## src/rtl/number_builder_pkg.sv

```systemverilog
// Shared constants for the G-code number builder.
// Digit/byte widths and the largest legal decimal digit.
package number_builder_pkg;

  localparam int DIGIT_BITS = 4;
  localparam int BYTE_BITS  = 8;

  localparam logic [DIGIT_BITS-1:0] MAX_DIGIT = 4'd9;

  typedef logic [DIGIT_BITS-1:0] digit_t;

endpackage

```

## src/rtl/number_builder_mul10_add.sv

```systemverilog
// Combinational acc*10 + digit, truncated to NUM_BITS.
// Ports: acc (in), digit (in), result (out).
module number_builder_mul10_add
  import number_builder_pkg::*;
#(
  parameter int NUM_BITS = 32
) (
  input  logic [NUM_BITS-1:0]   acc,
  input  logic [DIGIT_BITS-1:0] digit,
  output logic [NUM_BITS-1:0]   result
);

  localparam int WIDE = NUM_BITS + 4;

  logic [WIDE-1:0] acc_w;
  logic [WIDE-1:0] dig_w;
  logic [WIDE-1:0] wide;

  assign acc_w = {4'b0, acc};
  assign dig_w = {{(WIDE-DIGIT_BITS){1'b0}}, digit};

  // x*10 = x*8 + x*2; the extra 4 bits hold the carry-out, then dropped
  assign wide   = (acc_w << 3) + (acc_w << 1) + dig_w;
  assign result = NUM_BITS'(wide);

endmodule

```

## src/rtl/number_builder.sv

```systemverilog
// Decimal digit accumulator with combinational sign output.
// Ports: clk, reset, clk_en, zero, is_negative, digit, advance, num.
module number_builder
  import number_builder_pkg::*;
#(
  parameter int NUM_BITS = 32
) (
  input  logic                  clk,
  input  logic                  reset,
  input  logic                  clk_en,
  input  logic                  zero,
  input  logic                  is_negative,
  input  logic [DIGIT_BITS-1:0] digit,
  input  logic                  advance,
  output logic [NUM_BITS-1:0]   num
);

  logic [NUM_BITS-1:0] acc;
  logic [NUM_BITS-1:0] acc_next;
  logic                digit_ok;

  number_builder_mul10_add #(
    .NUM_BITS (NUM_BITS)
  ) u_mul10_add (
    .acc    (acc),
    .digit  (digit),
    .result (acc_next)
  );

  assign digit_ok = (digit <= MAX_DIGIT);

  always_ff @(posedge clk) begin
    if (reset) begin
      acc <= '0;
    end else if (clk_en) begin
      if (zero) begin
        acc <= '0;
      end else if (advance && digit_ok) begin
        acc <= acc_next;
      end
    end
  end

  // The MSB-only value maps to itself under negation
  assign num = is_negative ? (~acc + NUM_BITS'(1)) : acc;

endmodule

```

## config.mk

```make
export PLATFORM = asap7
export DESIGN_NAME = number_builder
export DESIGN_NICKNAME = d
export VERILOG_FILES = /design/src/rtl/number_builder_pkg.sv /design/src/rtl/number_builder_mul10_add.sv /design/src/rtl/number_builder.sv
export SDC_FILE = /design/constraint.sdc
export NUM_CORES = 1
export LEC_CHECK = 0
export ABC_AREA = 1
export BUFFER_PORTS_ARGS = -buffer_cell BUFx2_ASAP7_75t_R
export CAP_MARGIN = 10
export CORE_ASPECT_RATIO = 1.25
export CORE_MARGIN = 1
export CORE_UTILIZATION = 23
export CORNER = BC
export CTS_CLUSTER_DIAMETER = 5
export DETAILED_ROUTE_END_ITERATION = 7
export GPL_TIMING_DRIVEN = 0
export PLACE_DENSITY = 0.48
export SETUP_SLACK_MARGIN = 5.0
export SLEW_MARGIN = 20
export SYNTH_ARGS = -nofsm -noshare
export SYNTH_HDL_FRONTEND = slang
export SYNTH_HIERARCHICAL = 1
export SYNTH_MINIMUM_KEEP_SIZE = 0
export SYNTH_SLANG_ARGS = --single-unit
```

## constraint.sdc

```tcl
# times in ps, capacitances in fF
create_clock -name clk -period 470 [get_ports clk]
set_input_delay 94 -clock clk [delete_from_list [all_inputs] [get_ports clk]]
set_output_delay 94 -clock clk [all_outputs]
set_load 5 [all_outputs]
```

==> results.toml, run 1 <==
[clocking]
cts.sinks = 32
cts_made_buffers = 5
tritoncts = "done"
clock_latency_ps = 37
clk_pin_slew_ps = 11
cts_resized = 0
htree_levels = 2
clockBufferDepth = 2
clock-root-buffer = "BUFx8"
hold_buffers = 0
cts_setup_buffers = 0

[final_layout]
final_cell_mix = "NAND2x1, INVx1, OAI21x1"
area.growth.synth_to_final_pct = 9.25
reg.largest.list = "acc x32"
largest_reg_flops = 32
nFillCells = 2006
multi_input_area_um2 = 78.8
layout-drive-gt1-share_pct = 31.9
final_common_cell = "NAND2x1"
antenna_cells = 0
regArea_um2 = 9.33
nets = 958
regMostFlops = "acc"

[sta]
tightest_slew_ps = 86.2
slew_violations = 0
post-route-period-util_pct = 77.2
grt_setup_unrepaired = "false"
finalCriticalPeriod_ps = 363
finalSetupViolations = 0
finalHoldViolations = 0
clock.fmax_ghz = 2.76
setup_tns_ps = 0
max-slew-margin-rel_pct = 73.1
skew_ps = 1.90

[flow_run]
cap_violations = 0

[drt]
dr_wl_m3_um = 1340
drtPass1Iterations = 2
drt_iter0_markers = 55
top_layer_used = "M5"
post_drt_wl_per_cell_um = 2.00
wirelength_m2_um = 810
vias = 6522
antenna_left = 0
vias_per_cell = 5.85
drc = 0
m4_length_um = 50
wl_um = 2230

[global_route]
track_usage_pct = 5.45
grt_pass1_vias = 6372
grt_max_degree = 11
grt_overflow = 0
grt_pass1_wl_um = 3440

[critical_path]
cp-end-kind = "register"
crit_type = "register to register"
crit_path_start_kind = "register"
cp.required_ps = 499
critical_path.max_fanout = 5
critPathArrivalTime_ps = 392

[die]
ios = 42
rows = 84
dieArea_um2 = 510
core_um2 = 416
die_w_um = 20.4
die_height_um = 25.0
initial_utilization_pct = 23.4

[power_and_ir_drop]
sequentialPowerShare_pct = 18.4
power_uw = 683
switchingPower_uw = 317
p_int_uw = 365
max-vdd-ir-drop_uv = 1700
netSwitchingFraction_pct = 46.5
p_clk_share_pct = 15.4
powerDensity_nw_per_um2 = 6430
power.leakage_uw = 0.0728
p_comb_share_pct = 66.2

[run_status]
outcome = "complete, no violations"

[synth]
synth_cells = 900
yosysUniqueCellTypes = 28
yosysSeqAreaShare_pct = 9.60
synth-seq-cells = 32
syn-num-nets = 912
netlist_area_um2 = 97.2
synth.avg_cell_area_um2 = 0.108
synth_warnings = 33

[placement]
place_hpwl_um = 2060
port_buffers = 39
gp_congestion = 0.573

[hold_path]
hp-class = "register to register"
## synthesized netlist by cell type (all sizes together)
cell	n	area, µm²
NAND2	181	17.3
INV	155	6.97
OAI21	120	14.0
NOR2	110	10.4
XOR2	100	16.3
AOI21	49	5.72
AND2	44	4.02
OA21	34	3.47
DFFHQN	32	9.33
BUF	22	2.13
XNOR2	19	3.08
NAND3	17	2.73
AO21	6	0.539
AND3	5	0.437
FA	2	0.408
NOR3	2	0.321
OR2	2	0.175
## area by class of cell
cell class,instances,share of cell area [%]
clock inverter,1,0.0686
clock buffer,7,1.11
buffer,22,2.00
sequential,32,8.78
inverter,155,6.56
multi-input combinational,691,74.2
timing repair buffer,39,2.68
tap,168,4.61
## layer usage
layer	up-vias	GRT usage, %
M7	-	0
M6	0	0
M5	0	0.952
M4	29	0.363
M3	97	13.8
M2	3578	10.6
M1	2818	-
## kinds of logic (layout without fill, tap and decap cells)
logic type                 Yosys count  in the layout  share of synthesized area, %
adders and majority gates            2              2                         0.420
DFF                                 32             32                          9.60
buffers and inverters              177            224                          9.36
AOI/OAI and AO/OA                  209            209                          24.4
and+or+nand+nor                    361            361                          36.4
xor gates and xnor gates           119            119                          19.9
## worst max-delay path, cell delays in order (launching register included)
cell and delay [ps]:
DFFHQNx1 49, INVx1 23, INVx1 17, FAx1 71, FAx1 42, INVx1 23, NAND3x1 30, INVx1 12
OAI21x1 18, NAND2x1 11, XOR2x2 26, INVx1 6, OA21x2 17, NOR2x1 7
## through the flow
step           utilization [%]  instances  hold slack [ps]  instance area (µm²)  setup WS (ps)
6_report                  25.5       1115             58.0                  106            107
5_1_grt                   25.5       1115             59.8                  106           88.2
2_1_floorplan                -        900             52.2                 97.2            123
4_1_cts                   25.5       1115             58.2                  106            103
3_3_place_gp              25.2       1107             57.7                  105           71.5
3_5_place_dp              25.2       1107             57.8                  105           71.7
## worst paths after layout
check	end	start	slack, ps	cells after the start
worst max register to register	acc[16]	acc[0]	107	13
worst min register to register	acc[31]	acc[31]	58	3
worst min-delay path	acc[31]	acc[31]	58	3
worst max-delay path	acc[16]	acc[0]	107	13
## power groups by stage
stage,logic [µW],registers (µW),clock network (µW)
after floorplan,396,127,0
after global placement,456,129,0
after detailed placement,456,129,0
after CTS,457,126,106
after global routing,473,126,109
final,452,126,105
(Power assumes the default switching activity.)
==> inputs of run 2 (changes only) <==
==> constraint.sdc (replaced) <==
# times in ps, capacitances in fF
create_clock -name clk -period 340 [get_ports clk]
set_input_delay 68 -clock clk [delete_from_list [all_inputs] [get_ports clk]]
set_output_delay 68 -clock clk [all_outputs]
set_load 5 [all_outputs]
==> results.toml, run 2 (synthesis results as in run 1) <==
[run_status]
outcome = "complete, no violations"

[final_layout]
regMostFlops = "acc"
nFillCells = 2006
reg.largest.list = "acc x32"
layout-drive-gt1-share_pct = 32.1
final_common_cell = "NAND2x1"
final_cell_mix = "NAND2x1, INVx1, OAI21x1"
fin_area_um2 = 107
area.growth.synth_to_final_pct = 9.52
largest_reg_flops = 32
antenna_cells = 0
nets = 961

[sta]
skew_ps = 1.93
finalCriticalPeriod_ps = 316
post-route-period-util_pct = 93.1
clock.fmax_ghz = 3.16
slew_violations = 0
max-slew-margin-rel_pct = 76.5
finalHoldViolations = 0
finalSetupViolations = 0
tightest_slew_ps = 75.1
fin_ws_ps = 23.5
grt_setup_unrepaired = "false"

[drt]
m4_length_um = 50
vias = 6489
drtPass1Iterations = 3
wl_um = 2230
drt_iter0_markers = 59
post_drt_wl_per_cell_um = 2.00
dr_wl_m3_um = 1340
vias_per_cell = 5.80
drc = 0
antenna_left = 0
top_layer_used = "M5"
wirelength_m2_um = 812

[placement]
port_buffers = 39
gp_congestion = 0.573
placed_cell_area_um2 = 105
preCtsSetupSlack_ps = -32.3
place_hpwl_um = 2060

[clocking]
cts_made_buffers = 5
clk_pin_slew_ps = 11
clockBufferDepth = 2
hold_buffers = 0
cts.sinks = 32
clock-root-buffer = "BUFx8"
htree_levels = 2
tritoncts = "done"
clock_latency_ps = 37

[critical_path]
crit_type = "register to register"
crit_path_start_kind = "register"
cp-end-kind = "register"
crit_path_start = "acc[0]"
critical_path.max_fanout = 5
r2r_start = "acc[0]"
critPathArrivalTime_ps = 345
cp.required_ps = 369

[power_and_ir_drop]
power.leakage_uw = 0.0731
p_comb_share_pct = 66.3
powerDensity_nw_per_um2 = 8890
max-vdd-ir-drop_uv = 2340
p_int_uw = 507
netSwitchingFraction_pct = 46.4
switchingPower_uw = 439
p_clk_share_pct = 15.3
sequentialPowerShare_pct = 18.3

[die]
dieArea_um2 = 510
initial_utilization_pct = 23.4
rows = 84
die_w_um = 20.4
die_height_um = 25.0
core_um2 = 416
ios = 42

[hold_path]
hp-start = "digit[0]"
hp-class = "primary input to register"

[global_route]
track_usage_pct = 5.46
grt_overflow = 0
grt_pass1_vias = 6392
grt_pass1_wl_um = 3450
grt_max_degree = 11

[flow_run]
cap_violations = 0
-- run 2: changes by cell type in the layout (fill, tap and decap cells not counted) --
cell   previous run  this run
BUFx3             4         7
-- run 2: repair_timing --
action                                  in CTS  in global routing
gates resized for setup                      0                  0
endpoints found under the setup margin      21                  1
pin swaps                                    1                  1
setup buffers                                3                  0
-- run 2: area by class of cell --
class	count	area [µm²]	area share (%)
multi-input combinational	691	78.8	74.0
tap	168	4.90	4.60
sequential	32	9.33	8.76
buffer	22	2.13	2.00
clock buffer	7	1.18	1.11
clock inverter	1	0.0729	0.0684
inverter	155	6.97	6.54
timing repair buffer	42	3.11	2.92
-- run 2: path summary, 6_finish.rpt --
check | to | slack (ps) | depth (start not counted)
hold / removal | acc[0] | 56 | 4
setup / recovery | acc[16] | 24 | 14
hold reg to reg | acc[31] | 58 | 3
setup reg to reg | acc[16] | 24 | 14
-- run 2: worst max-delay path, cell delays in order, from the launching register on --
cell and delay, ps:
DFFHQNx1 49, INVx1 23, INVx1 17, FAx1 31
BUFx3 19, FAx1 23, INVx1 20, NAND3x1 27
INVx1 11, OAI21x1 17, NAND2x1 11, XOR2x2 26
INVx1 6, OA21x2 17, NOR2x1 7
-- run 2: metal layers --
layer / GRT usage [%] / up-vias
M5: 0.952 / 0
M3: 13.9 / 93
M4: 0.363 / 27
M6: 0 / 0
M2: 10.6 / 3545
M7: 0 / -
M1: - / 2824
-- run 2: power groups by stage --
stage	registers [µW]	clock network [µW]	logic [µW]
after global placement	178	0	630
final	174	145	628
after global routing	175	151	657
after detailed placement	178	0	630
after floorplan	175	0	547
after CTS	174	147	634
-- run 2: through the flow --
stage / power, µW / hold slack [ps] / TNS, ps / instances / utilization (%)
global route: 983 / 56.3 / 0 / 1118 / 25.6
detailed placement: 808 / 57.8 / -368 / 1107 / 25.2
finish: 946 / 55.5 / 0 / 1118 / 25.6
floorplan: 722 / 52.2 / 0 / 900 / -
global placement: 808 / 57.7 / -342 / 1107 / 25.2
CTS: 955 / 54.3 / 0 / 1118 / 25.6
==> inputs of run 3 (changes only) <==
--- a/config.mk
+++ b/config.mk
@@ -6,7 +6,6 @@
 export NUM_CORES = 1
 export LEC_CHECK = 0
 export ABC_AREA = 1
-export BUFFER_PORTS_ARGS = -buffer_cell BUFx2_ASAP7_75t_R
 export CAP_MARGIN = 10
 export CORE_ASPECT_RATIO = 1.25
 export CORE_MARGIN = 1
@@ -14,12 +13,11 @@
 export CORNER = BC
 export CTS_CLUSTER_DIAMETER = 5
 export DETAILED_ROUTE_END_ITERATION = 7
+export DONT_BUFFER_PORTS = 1
 export GPL_TIMING_DRIVEN = 0
-export PLACE_DENSITY = 0.48
+export PLACE_DENSITY = 0.47
 export SETUP_SLACK_MARGIN = 5.0
 export SLEW_MARGIN = 20
 export SYNTH_ARGS = -nofsm -noshare
 export SYNTH_HDL_FRONTEND = slang
-export SYNTH_HIERARCHICAL = 1
-export SYNTH_MINIMUM_KEEP_SIZE = 0
 export SYNTH_SLANG_ARGS = --single-unit
==> results.toml, run 3 <==
[sta]
setup_tns_ps = 0
skew_ps = 2.13
fin_ws_ps = 9.81
post-route-period-util_pct = 97.1
slew_violations = 0
finalHoldViolations = 0
tightest_slew_ps = 82.2
max-slew-margin-rel_pct = 74.3
grt_setup_unrepaired = "true"
clock.fmax_ghz = 3.03
finalCriticalPeriod_ps = 330
finalSetupViolations = 0

[critical_path]
critPathArrivalTime_ps = 262
crit_path_start_kind = "register"
cp-end-kind = "output port"
max_stage_delay_ps = 39
cp.required_ps = 272
crit_buf_inv = 2
path_cells = "BUFx6f -> AND4x2 -> NAND2x2 -> NOR2x1 -> NAND2x1 -> NOR3x1 -> NAND3x1 -> BUFx3 -> NAND2x1 -> XOR2x2"
crit_path_start = "acc[1]"
crit_type = "register to output port"
critPathTopFamily = "simple AND/OR/NAND/NOR gates"
critical_path.max_fanout = 5
crit_top_cell = "NAND2x1"
cp_slowest_cell = "DFFHQNx1"
r2r_start = "acc[1]"

[hold_path]
hp-class = "primary input to register"
hp-start = "reset"

[global_route]
grt_max_degree = 11
grt_pass1_vias = 5875
track_usage_pct = 5.60
grt_overflow = 0
grt_pass1_wl_um = 3320

[die]
rows = 81
die_height_um = 24.2
ios = 42
die_w_um = 19.7
initial_utilization_pct = 23.4
dieArea_um2 = 477
core_um2 = 386

[clocking]
clk_pin_slew_ps = 14
hold_buffers = 0
clockBufferDepth = 2
htree_levels = 2
cts_made_buffers = 5
clock_latency_ps = 38
cts.sinks = 32
tritoncts = "done"
clock-root-buffer = "BUFx8"

[placement]
place_hpwl_um = 1880
preCtsSetupSlack_ps = -24.4
port_buffers = 0
gp_congestion = 0.568

[synth]
synth_cells = 815
yosysSeqAreaShare_pct = 10.3
yosysUniqueCellTypes = 32
yosysTopAreaCellShare_pct = 13.2
synth_common_cells = "NAND2x1, INVx1, NOR2x1, AOI21x1, XOR2x2"
yosysMostFrequentCell = "NAND2x1"
synth.area.top_cells = "NAND2x1, XOR2x2, AOI21x1"
netlist_area_um2 = 90.5
synth_top_area_cell = "NAND2x1"
synth.avg_cell_area_um2 = 0.111
synth-async-reset-ratio_pct = 0
synth_flop_cell = "DFFHQNx1"
synth-seq-cells = 32
syn-num-nets = 829
synth_warnings = 1

[final_layout]
largest_reg_flops = 32
antenna_cells = 0
regMostFlops = "acc"
area.growth.synth_to_final_pct = 9.17
final_cell_mix = "NAND2x1, INVx1, NOR2x1"
layout-drive-gt1-share_pct = 30.8
nets = 855
reg.largest.list = "acc x32"
final_common_cell = "NAND2x1"

[flow_run]
cap_violations = 0

[drt]
vias = 6282
drc = 0
antenna_left = 0
post_drt_wl_per_cell_um = 2.18
drt_iter0_markers = 63
wl_um = 2190
drtPass1Iterations = 2
vias_per_cell = 6.26

[power_and_ir_drop]
power.leakage_uw = 0.0720
max-vdd-ir-drop_uv = 2310
powerDensity_nw_per_um2 = 4740

[run_status]
outcome = "complete, no violations"
-- run 3: final timing paths --
kind / slack (ps) / endpoint / cells after the start
worst max-delay path: 10 / num[22] / 10
worst max register to register: 25 / acc[30] / 16
worst min register to register: 52 / acc[31] / 2
worst min-delay path: 44 / acc[31] / 2
-- run 3: final cells by class --
class | instances | area, µm²
fillers | 1774 | 287
multi-input cells | 641 | 72.5
flip-flops and latches | 32 | 9.36
well taps | 162 | 4.72
inverters | 103 | 4.61
plain buffers | 39 | 4.36
repair buffers | 19 | 1.72
clock buffers | 8 | 1.46
-- run 3: worst register-to-register path: cells and delay by family, from the launching register on --
kind | cells | stage delay, ps
simple gates | 8 | 125
flops | 1 | 39
buf+inv | 5 | 77
fa+ha+maj | 1 | 41
compound gates | 2 | 21
-- run 3: cell families after synthesis --
family | synth area share (%)
compound gates | 24.3
buf+inv | 9.91
fa+ha+maj | 1.05
simple gates | 35.3
xor+xnor | 19.1
flops | 10.3
-- run 3: routing by layer --
layer	GRT usage, %	share of wire [%]	routed length (µm)	up-vias
M1	-	-	-	2590
M6	0	0	0	0
M5	0.551	0.87	19	0
M2	12.9	42	923	3508
M3	12.2	52	1130	164
M7	0	0	0	-
M4	1.31	5.1	111	20
-- run 3: through the flow --
step	util, %	power, µW	instances	hold WS (ps)	instance area [µm²]
5_1_grt	25.6	481	1004	43.7	98.8
3_3_place_gp	24.7	287	977	51.5	95.2
3_5_place_dp	24.7	287	977	52.1	95.2
4_1_cts	25.3	468	994	43.5	97.6
6_report	25.6	468	1004	44.1	98.8
2_1_floorplan	-	270	815	50.2	90.5
-- run 3: repair_timing --
action                     4_1_cts  5_1_grt
pin swaps                        6       11
setup buffers                    9       11
gates resized for setup          4        2
setup endpoints to repair       19       12
-- run 3: where the power goes --
group | internal (µW) | total, µW | switching (µW) | leakage, µW
Clock | 113 | 174 | 61.5 | 0.00130
Sequential | 144 | 145 | 0.746 | 0.00537
Combinational | 57.8 | 149 | 91.2 | 0.0653
